### src/rtl/pbus_io_ctrl.sv
// pbus_io_ctrl: parametrised PBus I/O controller.
//  Debounces buttons/switches, captures button rising edges and switch changes
//  in W1C registers, raises a masked registered irq, drives LEDs and the
//  seven-seg scanner, and serves a small register file over PBus with
//  programmable wait states.
// Ports:
//  clk, rst_l                     clock, async active-low reset
//  i_buttons/i_switches           raw pins (async)
//  o_leds/o_ssds                  LED drive, seven-seg drive
//  buttonsCOP/switchesCOP         debounced levels to the COP
//  ledsCOP/ssdsCOP/output_override COP takeover of LED/SSD outputs
//  PBusAddr/DataIn/DataOut/Req/BE/Rdy  CPU bus
//  irq                            masked capture interrupt

// One debounce lane: 2-flop synchroniser plus hold counter.
module pbus_io_deb #(
  parameter int DEB_CYCLES = 4
) (
  input  logic clk,
  input  logic rst_l,
  input  logic pin,
  output logic lvl,
  output logic tgl,   // level accepted a new value this edge
  output logic rise   // accepted value is a 0->1
);
  localparam int CW = $clog2(DEB_CYCLES) + 1;
  localparam logic [CW-1:0] CMAX = CW'(DEB_CYCLES - 1);

  logic s1, s2, stable;
  logic [CW-1:0] cnt;

  assign lvl  = stable;
  assign tgl  = (s2 != stable) && (cnt == CMAX);
  assign rise = tgl & s2;

  always_ff @(posedge clk or negedge rst_l) begin
    if (!rst_l) begin
      s1 <= 1'b0; s2 <= 1'b0; stable <= 1'b0; cnt <= '0;
    end else begin
      s1 <= pin;
      s2 <= s1;
      if (s2 != stable) begin
        if (cnt == CMAX) begin
          stable <= s2;
          cnt    <= '0;
        end else begin
          cnt <= cnt + 1'b1;
        end
      end else begin
        cnt <= '0;
      end
    end
  end
endmodule

// io_ssd: scans four digits; each digit is an 8-bit segment pattern.
//  ssds = {segments[7:0], 4'hF, anodes_l[3:0]}.
module io_ssd (
  input  logic        clk,
  input  logic        rst_l,
  input  logic [31:0] digits,
  output logic [15:0] ssds
);
  logic [17:0] scan;
  logic [1:0]  sel;

  assign sel  = scan[17:16];
  assign ssds = {digits[{sel, 3'b000} +: 8], 4'hF, ~(4'b0001 << sel)};

  always_ff @(posedge clk or negedge rst_l) begin
    if (!rst_l) scan <= '0;
    else        scan <= scan + 1'b1;
  end
endmodule

module pbus_io_ctrl #(
  parameter int N_LED       = 16,
  parameter int N_SW        = 16,
  parameter int N_BTN       = 5,
  parameter int DEB_CYCLES  = 4,
  parameter int WAIT_STATES = 1
) (
  input  logic             clk,
  input  logic             rst_l,
  input  logic [N_BTN-1:0] i_buttons,
  input  logic [N_SW-1:0]  i_switches,
  output logic [N_LED-1:0] o_leds,
  output logic [15:0]      o_ssds,
  output logic [N_BTN-1:0] buttonsCOP,
  output logic [N_SW-1:0]  switchesCOP,
  input  logic [N_LED-1:0] ledsCOP,
  input  logic [31:0]      ssdsCOP,
  input  logic             output_override,
  input  logic [5:1]       PBusAddr,
  input  logic [15:0]      PBusDataIn,
  output logic [15:0]      PBusDataOut,
  input  logic [1:0]       PBusReq,
  input  logic [1:0]       PBusBE,
  output logic             PBusRdy,
  output logic             irq
);
  typedef enum logic [1:0] {S_IDLE, S_WAIT, S_DONE} state_t;

  state_t     state, state_d;
  logic [3:0] wcnt, wcnt_d;
  logic       wr_q, wr_d;
  logic       wr_en;
  logic [15:0] wmask, w1c;

  logic [15:0]      ssd_lo, ssd_hi;
  logic [N_LED-1:0] leds;
  logic [N_BTN-1:0] btn_edge, btn_mask, btn_rise, btn_tgl, btn_clr;
  logic [N_SW-1:0]  sw_chg, sw_tgl, sw_rise, sw_clr;
  logic             sw_ie;

  // Debounce lanes
  pbus_io_deb #(.DEB_CYCLES(DEB_CYCLES)) u_btn_deb [N_BTN-1:0] (
    .clk(clk), .rst_l(rst_l), .pin(i_buttons),
    .lvl(buttonsCOP), .tgl(btn_tgl), .rise(btn_rise));
  pbus_io_deb #(.DEB_CYCLES(DEB_CYCLES)) u_sw_deb [N_SW-1:0] (
    .clk(clk), .rst_l(rst_l), .pin(i_switches),
    .lvl(switchesCOP), .tgl(sw_tgl), .rise(sw_rise));

  // Bus FSM
  always_comb begin
    state_d = state;
    wcnt_d  = wcnt;
    wr_d    = wr_q;
    case (state)
      S_IDLE: if (PBusReq[0]) begin
        state_d = S_WAIT;
        wcnt_d  = 4'(WAIT_STATES - 1);
        wr_d    = ~PBusReq[1];
      end
      S_WAIT: if (wcnt == 4'd0) state_d = S_DONE;
              else              wcnt_d  = wcnt - 1'b1;
      default: state_d = S_IDLE;
    endcase
  end

  always_ff @(posedge clk or negedge rst_l) begin
    if (!rst_l) begin
      state <= S_IDLE; wcnt <= '0; wr_q <= 1'b0;
    end else begin
      state <= state_d; wcnt <= wcnt_d; wr_q <= wr_d;
    end
  end

  assign PBusRdy = (state != S_WAIT);
  assign wr_en   = (state == S_WAIT) && (wcnt == 4'd0) && wr_q;
  assign wmask   = {{8{PBusBE[1]}}, {8{PBusBE[0]}}};
  assign w1c     = PBusDataIn & wmask;
  assign btn_clr = (wr_en && PBusAddr == 5'd5) ? N_BTN'(w1c) : '0;
  assign sw_clr  = (wr_en && PBusAddr == 5'd7) ? N_SW'(w1c)  : '0;

  function automatic logic [15:0] merge(input logic [15:0] old, input logic [15:0] din,
                                        input logic [15:0] m);
    return (old & ~m) | (din & m);
  endfunction

  // Register file; capture set has priority over a simultaneous W1C clear
  always_ff @(posedge clk or negedge rst_l) begin
    if (!rst_l) begin
      ssd_lo <= '0; ssd_hi <= '0; leds <= '0; btn_mask <= '0; sw_ie <= 1'b0;
      btn_edge <= '0; sw_chg <= '0; irq <= 1'b0;
    end else begin
      if (wr_en) begin
        case (PBusAddr)
          5'd0: ssd_lo   <= merge(ssd_lo, PBusDataIn, wmask);
          5'd1: ssd_hi   <= merge(ssd_hi, PBusDataIn, wmask);
          5'd2: leds     <= N_LED'(merge(16'(leds), PBusDataIn, wmask));
          5'd8: btn_mask <= N_BTN'(merge(16'(btn_mask), PBusDataIn, wmask));
          5'd9: if (PBusBE[0]) sw_ie <= PBusDataIn[0];
          default: ;
        endcase
      end
      btn_edge <= (btn_edge & ~btn_clr) | btn_rise;
      sw_chg   <= (sw_chg & ~sw_clr) | sw_tgl;
      irq      <= (|(btn_edge & btn_mask)) | ((|sw_chg) & sw_ie);
    end
  end

  // Combinational read mux
  always_comb begin
    PBusDataOut = '0;
    case (PBusAddr)
      5'd0: PBusDataOut = ssd_lo;
      5'd1: PBusDataOut = ssd_hi;
      5'd2: PBusDataOut = 16'(leds);
      5'd4: PBusDataOut = 16'(buttonsCOP);
      5'd5: PBusDataOut = 16'(btn_edge);
      5'd6: PBusDataOut = 16'(switchesCOP);
      5'd7: PBusDataOut = 16'(sw_chg);
      5'd8: PBusDataOut = 16'(btn_mask);
      5'd9: PBusDataOut = {15'd0, sw_ie};
      default: ;
    endcase
  end

  // Switch rising edges carry no extra meaning; any transition is a change.
  logic unused_sw_rise;
  assign unused_sw_rise = ^sw_rise;

  assign o_leds = output_override ? ledsCOP : leds;

  io_ssd u_io_ssd (
    .clk(clk), .rst_l(rst_l),
    .digits(output_override ? ssdsCOP : {ssd_hi, ssd_lo}),
    .ssds(o_ssds));
endmodule
### config.mk
export PLATFORM = ihp-sg13g2
export DESIGN_NAME = pbus_io_ctrl
export DESIGN_NICKNAME = d
export VERILOG_FILES = /design/src/rtl/pbus_io_ctrl.sv
export SDC_FILE = /design/constraint.sdc
export NUM_CORES = 1
export LEC_CHECK = 0
export BUFFER_PORTS_ARGS = -buffer_cell sg13g2_buf_4
export CAP_MARGIN = 20
export CORE_MARGIN = 30
export CORE_UTILIZATION = 45
export CTS_CLUSTER_DIAMETER = 100
export DETAILED_ROUTE_END_ITERATION = 12
export MAX_ROUTING_LAYER = Metal4
export PLACE_DENSITY_LB_ADDON = 0.2
export SYNTH_ARGS = -nofsm -noshare
export SYNTH_HDL_FRONTEND = slang
export SYNTH_SLANG_ARGS = --single-unit
### constraint.sdc
create_clock -name clk -period 1.3 [get_ports clk]
set_clock_uncertainty 0.1 [all_clocks]
set_input_delay 0.13 -clock clk [delete_from_list [all_inputs] [get_ports clk]]
set_output_delay 0.13 -clock clk [all_outputs]
set_load 0.01 [all_outputs]
==> flow_summary.toml, run 1 <==
[critical_path]
critPathRequiredTime_ns = 1.07
slowest_stage = "mux4_1"
crit_arrival_ns = 1.12
crit_path_cell_trace = "buf_8 > mux4_1 > mux2_1 > buf_4"
cp_max_fo = 4
critPathLaunchType = "flip-flop"
path_class = "flip-flop to primary output"
cp-end-kind = "primary output"
slowest_delay_ns = 0.31

[timing]
hold-worst-slack_ns = 0.0535
slew_headroom = 0.897
timing.final.hold_violations = 0
max_freq_ghz = 0.738
finalSetupViolations = 27
period_needed_ns = 1.35
drv_fanout = 0
finalCritPeriodShare = 1.04
report.final.slew_viol_count = 0
rsz0062_at_grt = "yes"
fin_ws_ns = -0.0547
worst_slew_pin_slew_ns = 0.258

[placed_design]
dp_hpwl_mm = 32.0
placed_cells = 1068
postPlaceCellArea_sq_mm = 0.0215
io_buffers = 163
place.gp.congestion = 0.654

[clock_network]
cts_root_buffer = "buf_8"
clkTransAtPathRegs_ns = 0.02
htree_levels = 3
numCtsBuffers = 38
cts.sinks = 227
clock_latency_ns = 0.29
cts_tree = "done"
clk_path_buf_depth = 3

[pwr]
leakagePower_nw = 1240
ir_worst_vdd_uv = 12500
power.density_mw_per_mm2 = 909

[finish]
antenna_cells = 0
drive_gt1_frac = 0.266
fin_nets = 1269
largest_reg_flops = 48
layout_common_cells = "dfrbpq_1, buf_4, mux2_1"
fin_area_sq_mm = 0.0244
fin_util = 0.597
area_growth_syn_to_layout_pct = 30.0
largestRegisters = "u_sw_deb.cnt: 48 flops, u_io_ssd.scan: 18 flops"
instances_no_fill = 1174
fillers = 1983
largest_register = "u_sw_deb.cnt"
final_common_cell = "dfrbpq_1"

[yosys]
synthCells = 850
synth.avg_cell_area_sq_um = 22.0
ys_types = 33
synth_area_sq_mm = 0.0187
ys_ff_latch = 227
yosysWarnings = 1
seq_area_frac_synth = 0.593

[floorplanning]
fp.dieH_um = 264
core-area_sq_mm = 0.0408
start_util = 0.460
tap_cells = 0
placement_rows = 53
boundaryPins = 168
die-area_sq_mm = 0.0697
die_w_um = 264

[detailed_routing]
vias = 7280
ant_nets = 0
routedWlPerCell_um = 34.7
drt-initial-drc-count = 318
drc_errors = 0
viasPerCell = 6.20
wl_mm = 40.8
dr.pass1.iters = 4

[run]
maxCapViolCount = 0

[outcome]
violations = "negative setup slack"
status = "finished, violations left"

[global_routing]
overflow = 0
grtUsageTotal = 0.106
grt_pass1_wl_mm = 60.0
antenna_found_initial = 0
grt_pass1_vias = 7809
grt_max_degree = 9

[min_path]
hold_path_class = "input port to flip-flop"
timing repair:
action / 4_1_cts / 5_1_grt
hold buffers: 38 / 0
pin swaps: 8 / 24
resized for setup: 28 / 45
setup buffers: 9 / 17
hold endpoints to repair: 90 / 0
endpoints found under the setup margin: 55 / 86
metrics by stage:
step                power, mW  worst slack (ns)  setup TNS, ns
CTS                      22.1           -0.0860         -0.528
finish                   22.1           -0.0547         -0.544
floorplan                14.2            0.0108              0
global placement         15.6           -0.0438         -0.531
global route             22.9            -0.139          -2.52
detailed placement       15.7           -0.0688          -1.20
critical path: cells and delay by family, from the launching register on:
family                 cells  cell delay (ns)
buffers and inverters      2             0.17
DFF                        1             0.20
muxes                      2             0.46
power breakdown:
| group | internal, mW | switching, mW |
|---|---|---|
| logic | 1.96 | 1.43 |
| registers | 11.6 | 0.896 |
| clock network | 4.19 | 2.07 |
| total | 17.7 | 4.39 |
per-layer routing:
| metal | track usage | wire, um | up-vias |
|---|---|---|---|
| Metal1 | - | - | 3769 |
| Metal2 | 0.189 | 22200 | 3408 |
| Metal3 | 0.124 | 18100 | 103 |
| Metal4 | 0.000622 | 482 | 0 |
| Metal5 | - | 0 | - |
cell type report:
cell class	instances	area (sq um)	area share
Inverter	21	127	0.00521
Tie cell	4	29.0	0.00119
Clock buffer	42	1710	0.0702
Sequential cell	227	11200	0.458
Multi-Input combinational cell	532	6830	0.280
Timing Repair Buffer	348	4500	0.185
worst paths after layout:
path,startpoint,to,slack [ns],cells after the start
worst max-delay path,u_io_ssd.scan[17]$_DFF_PN0_,o_ssds[8],-0.05,4
worst min-delay path,PBusReq[0],wr_q$_DFFE_PN0P_,0.05,4
worst max register to register,wcnt[3]$_DFFE_PN0P_,ssd_lo[3]$_DFFE_PN0P_,-0.03,6
worst min register to register,u_sw_deb[1].s1$_DFF_PN0_,u_sw_deb[1].s2$_DFF_PN0_,0.09,0
max in group asynchronous,rst_l,u_sw_deb[4].s1$_DFF_PN0_,0.65,4
min in group asynchronous,rst_l,leds[6]$_DFFE_PN0P_,0.08,2
synthesized netlist by cell type:
master,count,area share
nand3_1,34,0.016
buf_4,9,0.0070
o21ai_1,7,0.0034
buf_2,10,0.0048
xnor2_1,55,0.043
a21oi_1,5,0.0024
nand2b_1,5,0.0024
nor2b_1,5,0.0024
and2_1,16,0.0077
nand2_1,63,0.024
tiehi,1,0.00039
or3_1,1,0.00068
a221oi_1,4,0.0031
a21o_1,21,0.014
buf_8,5,0.0063
dfrbpq_1,227,0.59
and3_1,2,0.0014
nor3_1,20,0.0097
nor2_1,91,0.035
buf_1,43,0.017
buf_16,2,0.0048
mux2_1,120,0.12
nor3_2,2,0.0017
nand4_1,9,0.0052
and4_1,2,0.0015
nor4_1,11,0.0064
inv_1,21,0.0061
xor2_1,4,0.0031
mux4_1,18,0.037
or2_1,2,0.00097
nor4_2,4,0.0046
a22oi_1,29,0.017
and2_2,2,0.0012
kinds of logic (layout without fill, tap and decap cells):
family	after synthesis	in the layout	synth area share
AOI/OAI and AO/OA	66	66	0.0399
xor gates and xnor gates	59	59	0.0457
buffers and inverters	90	411	0.0457
DFF	227	227	0.593
muxes	138	138	0.153
other	1	4	0.000387
and+or+nand+nor	269	269	0.122
(Power assumes the default switching activity.)
==> run 2, diff against run 1 <==
--- a/config.mk
+++ b/config.mk
@@ -11,8 +11,9 @@
 export CORE_UTILIZATION = 45
 export CTS_CLUSTER_DIAMETER = 100
 export DETAILED_ROUTE_END_ITERATION = 12
-export MAX_ROUTING_LAYER = Metal4
+export GPL_TIMING_DRIVEN = 1
 export PLACE_DENSITY_LB_ADDON = 0.2
 export SYNTH_ARGS = -nofsm -noshare
 export SYNTH_HDL_FRONTEND = slang
+export SYNTH_HIERARCHICAL = 1
 export SYNTH_SLANG_ARGS = --single-unit
==> run 2 against run 1 <==
Effect of this change:
- the flow now finishes without violations
- maximum frequency grew 7.8%
- wire length shrank 2.4%
- die area grew 0.26%
- combinational power shrank 1%
==> flow_summary.toml, run 2 <==
[floorplanning]
die-area_sq_mm = 0.0699
die_w_um = 264
core-area_sq_mm = 0.0416
placement_rows = 54
fp.dieH_um = 264
boundaryPins = 168
tap_cells = 0
start_util = 0.452

[critical_path]
slowest_stage = "and4_2"
slowest_delay_ns = 0.30
path_delay_family = "simple AND/OR/NAND/NOR gates"
path_buf_inv = 1
crit_arrival_ns = 1.32
cp_max_fo = 8
cp-end-kind = "flip-flop"
path_class = "flip-flop to flip-flop"
critPathRequiredTime_ns = 1.36
critPathLaunchType = "flip-flop"
crit_path_cell_trace = "nor4_2 > and4_2 > and2_1 > buf_8 > mux2_1"

[yosys]
synth.avg_cell_area_sq_um = 22.3
synth_area_sq_mm = 0.0188
yosysWarnings = 25
synthCells = 842

[pwr]
leakagePower_nw = 1280
finalPower_mw = 22.1
power.density_mw_per_mm2 = 899
ir_worst_vdd_uv = 24200

[clock_network]
numCtsBuffers = 38
clkTransAtPathRegs_ns = 0.02
cts.sinks = 227
clk_path_buf_depth = 3
cts_root_buffer = "buf_8"
cts_tree = "done"
htree_levels = 3
clock_latency_ns = 0.29

[global_routing]
grt_pass1_wl_mm = 58.6
grt_pass1_vias = 7735
grtUsageTotal = 0.0742
grt_max_degree = 9
overflow = 0
antenna_found_initial = 0

[timing]
finalCritPeriodShare = 0.967
slew_headroom = 0.902
period_needed_ns = 1.26
timing.final.hold_violations = 0
fin_ws_ns = 0.0430
max_freq_ghz = 0.796
rsz0062_at_grt = "yes"
report.final.slew_viol_count = 0
drv_fanout = 0
finalSetupViolations = 0
worst_slew_pin_slew_ns = 0.246

[placed_design]
pre_cts_slack_ns = 0.00205
place.gp.congestion = 0.528
io_buffers = 163
dp_hpwl_mm = 31.6
placed_cells = 1080

[detailed_routing]
dr.pass1.iters = 4
wl_mm = 39.8
ant_nets = 0
wl_metal2_mm = 21.8
drc_errors = 0
dr_wl_metal3_mm = 17.6
viasPerCell = 6.09
vias = 7129
routedWlPerCell_um = 34.0
wl_metal4_um = 381
drt-initial-drc-count = 266

[finish]
layout_common_cells = "dfrbpq_1, buf_4, mux2_1"
largest_reg_flops = 48
antenna_cells = 0
fin_nets = 1265
instances_no_fill = 1170
final_common_cell = "dfrbpq_1"
area_growth_syn_to_layout_pct = 30.8
fillers = 2084
drive_gt1_frac = 0.257
largest_register = "u_sw_deb/cnt"
largestRegisters = "u_sw_deb/cnt: 48 flops, u_io_ssd/scan: 18 flops"

[min_path]
hold_path_class = "input port to flip-flop"

[outcome]
status = "finished, final reports clean"

[run]
maxCapViolCount = 0
run 2: worst paths after layout:
check                                           from                    endpoint  slack [ns]  cells after the start
setup / recovery                 wcnt[0]$_DFFE_PN0P_       ssd_lo[3]$_DFFE_PN0P_        0.04                      5
setup reg to reg                 wcnt[0]$_DFFE_PN0P_       ssd_lo[3]$_DFFE_PN0P_        0.04                      5
hold / removal                            PBusReq[0]            wr_q$_DFFE_PN0P_        0.04                      4
max in group asynchronous                      rst_l  u_io_ssd/scan[8]$_DFF_PN0_        0.19                      6
hold reg to reg            u_btn_deb[0]/s1$_DFF_PN0_   u_btn_deb[0]/s2$_DFF_PN0_        0.09                      0
min in group asynchronous                      rst_l   u_sw_deb[12]/s1$_DFF_PN0_        0.35                      2
run 2: layout make-up:
type	instances	area (sq um)	share of cell area
Sequential cell	227	11200	0.453
Multi-Input combinational cell	536	6980	0.284
Inverter	36	196	0.00797
Clock buffer	42	1710	0.0695
Timing Repair Buffer	325	4530	0.184
Tie cell	4	29.0	0.00118
run 2: tightest hold or removal path: cells and delay by family:
family / cells / cell delay (ns)
simple gates: 2 / 0.12
compound gates: 1 / 0.08
buf+inv: 1 / 0.06
run 2: timing repair:
action,in CTS,in global routing
setup buffers,0,9
hold buffers,39,0
hold endpoints to repair,95,0
setup endpoints to repair,9,57
pin swaps,1,25
gates resized for setup,7,33
run 2: through the flow:
step	area, sq um	utilization	setup TNS, ns	hold WS (ns)
2_1_floorplan	18800	-	-1.07	0.0622
4_1_cts	24300	0.583	-0.00576	0.0101
3_3_place_gp	21900	0.526	0	0.0836
3_5_place_dp	21900	0.526	0	0.0842
5_1_grt	24600	0.591	-0.515	0.0176
6_report	24600	0.591	0	0.0370
run 2: where the power goes:
| group | total (mW) | switching [mW] | internal (mW) |
|---|---|---|---|
| clock | 6.23 | 2.05 | 4.19 |
| sequential | 12.5 | 0.971 | 11.6 |
| combinational | 3.35 | 1.35 | 2.00 |
run 2: routing by layer:
layer,share of wire,vias up,track usage
Metal1,-,3796,-
Metal2,0.55,3271,0.183
Metal3,0.44,62,0.120
Metal4,0.0096,0,0
Metal5,0,-,0
==> run 3, diff against run 2 <==
--- a/config.mk
+++ b/config.mk
@@ -5,7 +5,7 @@
 export SDC_FILE = /design/constraint.sdc
 export NUM_CORES = 1
 export LEC_CHECK = 0
-export BUFFER_PORTS_ARGS = -buffer_cell sg13g2_buf_4
+export BUFFER_PORTS_ARGS = -buffer_cell sg13g2_buf_2
 export CAP_MARGIN = 20
 export CORE_MARGIN = 30
 export CORE_UTILIZATION = 45
==> run 3 against run 2 <==
Effect of this change:
- register-to-register slack got worse by 0.03 ns
- via count increased by 1.2%
- total power decreased by 1.2%
- critical path depth decreased by 1
- cell count decreased by 0.17%
- sequential power about the same
- hold slack got worse by 0.019 ns
- sequential cell count unchanged
==> flow_summary.toml, run 3 (same netlist as run 2, synthesis figures left out) <==
[clock_network]
htree_levels = 3
clkTransAtPathRegs_ns = 0.03
cts.sinks = 227
clk_path_buf_depth = 3
numCtsBuffers = 38
clock_latency_ns = 0.29
cts_root_buffer = "buf_8"
cts_tree = "done"

[detailed_routing]
routedWlPerCell_um = 33.9
dr.pass1.iters = 4
wl_mm = 39.6
drt-initial-drc-count = 396
viasPerCell = 6.18
drc_errors = 0
vias = 7215
ant_nets = 0

[finish]
final-seq-area_sq_mm = 0.0111
largest_register = "u_sw_deb/cnt"
drive_gt1_frac = 0.255
instances_no_fill = 1168
final_common_cell = "dfrbpq_1"
largest_reg_flops = 48
fin_nets = 1263
antenna_cells = 0
largestRegisters = "u_sw_deb/cnt: 48 flops, u_io_ssd/scan: 18 flops"
layout_common_cells = "dfrbpq_1, buf_2, mux2_1"
area_growth_syn_to_layout_pct = 26.4
fin_util = 0.571
fillers = 2116
multi_input_area_sq_mm = 0.00697

[placed_design]
placed_cells = 1081
dp_hpwl_mm = 31.6
place.gp.congestion = 0.534
pre_cts_slack_ns = -0.0258
io_buffers = 163

[timing]
finalCritPeriodShare = 0.987
worst_slew_pin_slew_ns = 0.287
slew_headroom = 0.886
period_needed_ns = 1.28
rsz0062_at_grt = "yes"
finalSetupViolations = 0
drv_fanout = 0
max_freq_ghz = 0.779
timing.final.hold_violations = 0
report.final.slew_viol_count = 0
fin_ws_ns = 0.0171

[outcome]
status = "finished, final reports clean"

[floorplanning]
tap_cells = 0
boundaryPins = 168
die_w_um = 264
start_util = 0.452
fp.dieH_um = 264
die-area_sq_mm = 0.0699
core-area_sq_mm = 0.0416
placement_rows = 54

[critical_path]
regToRegStartpoint = "wcnt[1]$_DFFE_PN0P_"
ff2ff_path_depth = 4
cp_max_fo = 8
critPathLaunchType = "flip-flop"
path_class = "flip-flop to flip-flop"
cp-end-kind = "flip-flop"
critPathRequiredTime_ns = 1.37
crit_arrival_ns = 1.35
reg2reg_slack_ns = 0.02
rr_endpoint = "ssd_hi[14]$_DFFE_PN0P_"

[pwr]
power.density_mw_per_mm2 = 919
internal_power_mw = 17.5
pwr-share-clk = 0.286
p_sw_mw = 4.38
combinationalPowerShare = 0.140
leakagePower_nw = 1310
seqPwrFrac = 0.574
swShare = 0.200
ir_worst_vdd_uv = 9660

[global_routing]
grt_busiest_layer = "Metal2"
grt_pass1_wl_mm = 57.9
grt_max_degree = 9
use_metal4 = 0
grt_pass1_vias = 7628
grtUsageTotal = 0.0737
overflow = 0
grt.metal3_usage = 0.119
metal2_usage = 0.182
antenna_found_initial = 0

[min_path]
hold_start = "PBusDataIn[0]"
hold_end = "leds[0]$_DFFE_PN0P_"
hold-path-cell-count = 2
hold_path_class = "input port to flip-flop"

[run]
maxCapViolCount = 0
[run 3: layer usage]
metal   routed length (um)  up-vias  part of all wire
Metal1                   -     3792                 -
Metal2               21600     3355              0.55
Metal3               17600       68              0.45
Metal4                 346        0            0.0087
Metal5                   0        -                 0
[run 3: area by class of cell]
| cell class | instances | share of cell area |
|---|---|---|
| Sequential cell | 227 | 0.469 |
| Multi-Input combinational cell | 536 | 0.293 |
| Timing Repair Buffer | 323 | 0.157 |
| Clock buffer | 42 | 0.0719 |
| Inverter | 36 | 0.00824 |
| Tie cell | 4 | 0.00122 |
[run 3: how the worst max path moves through the flow]
stage	from	endpoint	slack (ns)	cells after the start
after floorplan	wcnt[0]$_DFFE_PN0P_	ssd_lo[10]$_DFFE_PN0P_	-0.03	7
after global placement	PBusAddr[2]	PBusDataOut[12]	-0.02	8
after detailed placement	PBusAddr[2]	PBusDataOut[15]	-0.03	8
after CTS	u_sw_deb[0]/lvl$_DFFE_PN0P_	PBusDataOut[0]	0.006	5
after global routing	ssd_lo[4]$_DFFE_PN0P_	PBusDataOut[4]	-0.04	5
final	wcnt[1]$_DFFE_PN0P_	ssd_hi[14]$_DFFE_PN0P_	0.02	4
[run 3: power groups by stage]
stage | clock, mW | sequential (mW) | combinational (mW)
6_report | 6.25 | 12.5 | 3.06
2_1_floorplan | 0 | 12.3 | 1.86
5_1_grt | 6.58 | 12.7 | 3.37
3_3_place_gp | 0 | 12.6 | 2.93
3_5_place_dp | 0 | 12.6 | 2.98
4_1_cts | 6.32 | 12.5 | 3.07
[run 3: critical path, cell delays in order (launching register included)]
cell,delay (ns)
dfrbpq_1,0.18
nor4_2,0.18
and4_2,0.27
and2_2,0.23
mux2_1,0.19
[run 3: through the flow]
| step | TNS (ns) | power [mW] | area, sq um | hold slack [ns] |
|---|---|---|---|---|
| after global placement | -0.0600 | 15.5 | 21100 | 0.0842 |
| after detailed placement | -0.156 | 15.6 | 21100 | 0.0842 |
| after floorplan | -1.07 | 14.2 | 18800 | 0.0622 |
| final | 0 | 21.9 | 23800 | 0.0182 |
| after CTS | 0 | 21.9 | 23500 | 0.00586 |
| after global routing | -0.199 | 22.6 | 23800 | 0.0000540 |
[run 3: timing repair]
action	CTS	global route
hold buffers	36	0
pin swaps	3	21
hold endpoints to repair	66	0
setup endpoints to repair	21	88
setup buffers	1	8
resized for setup	6	35
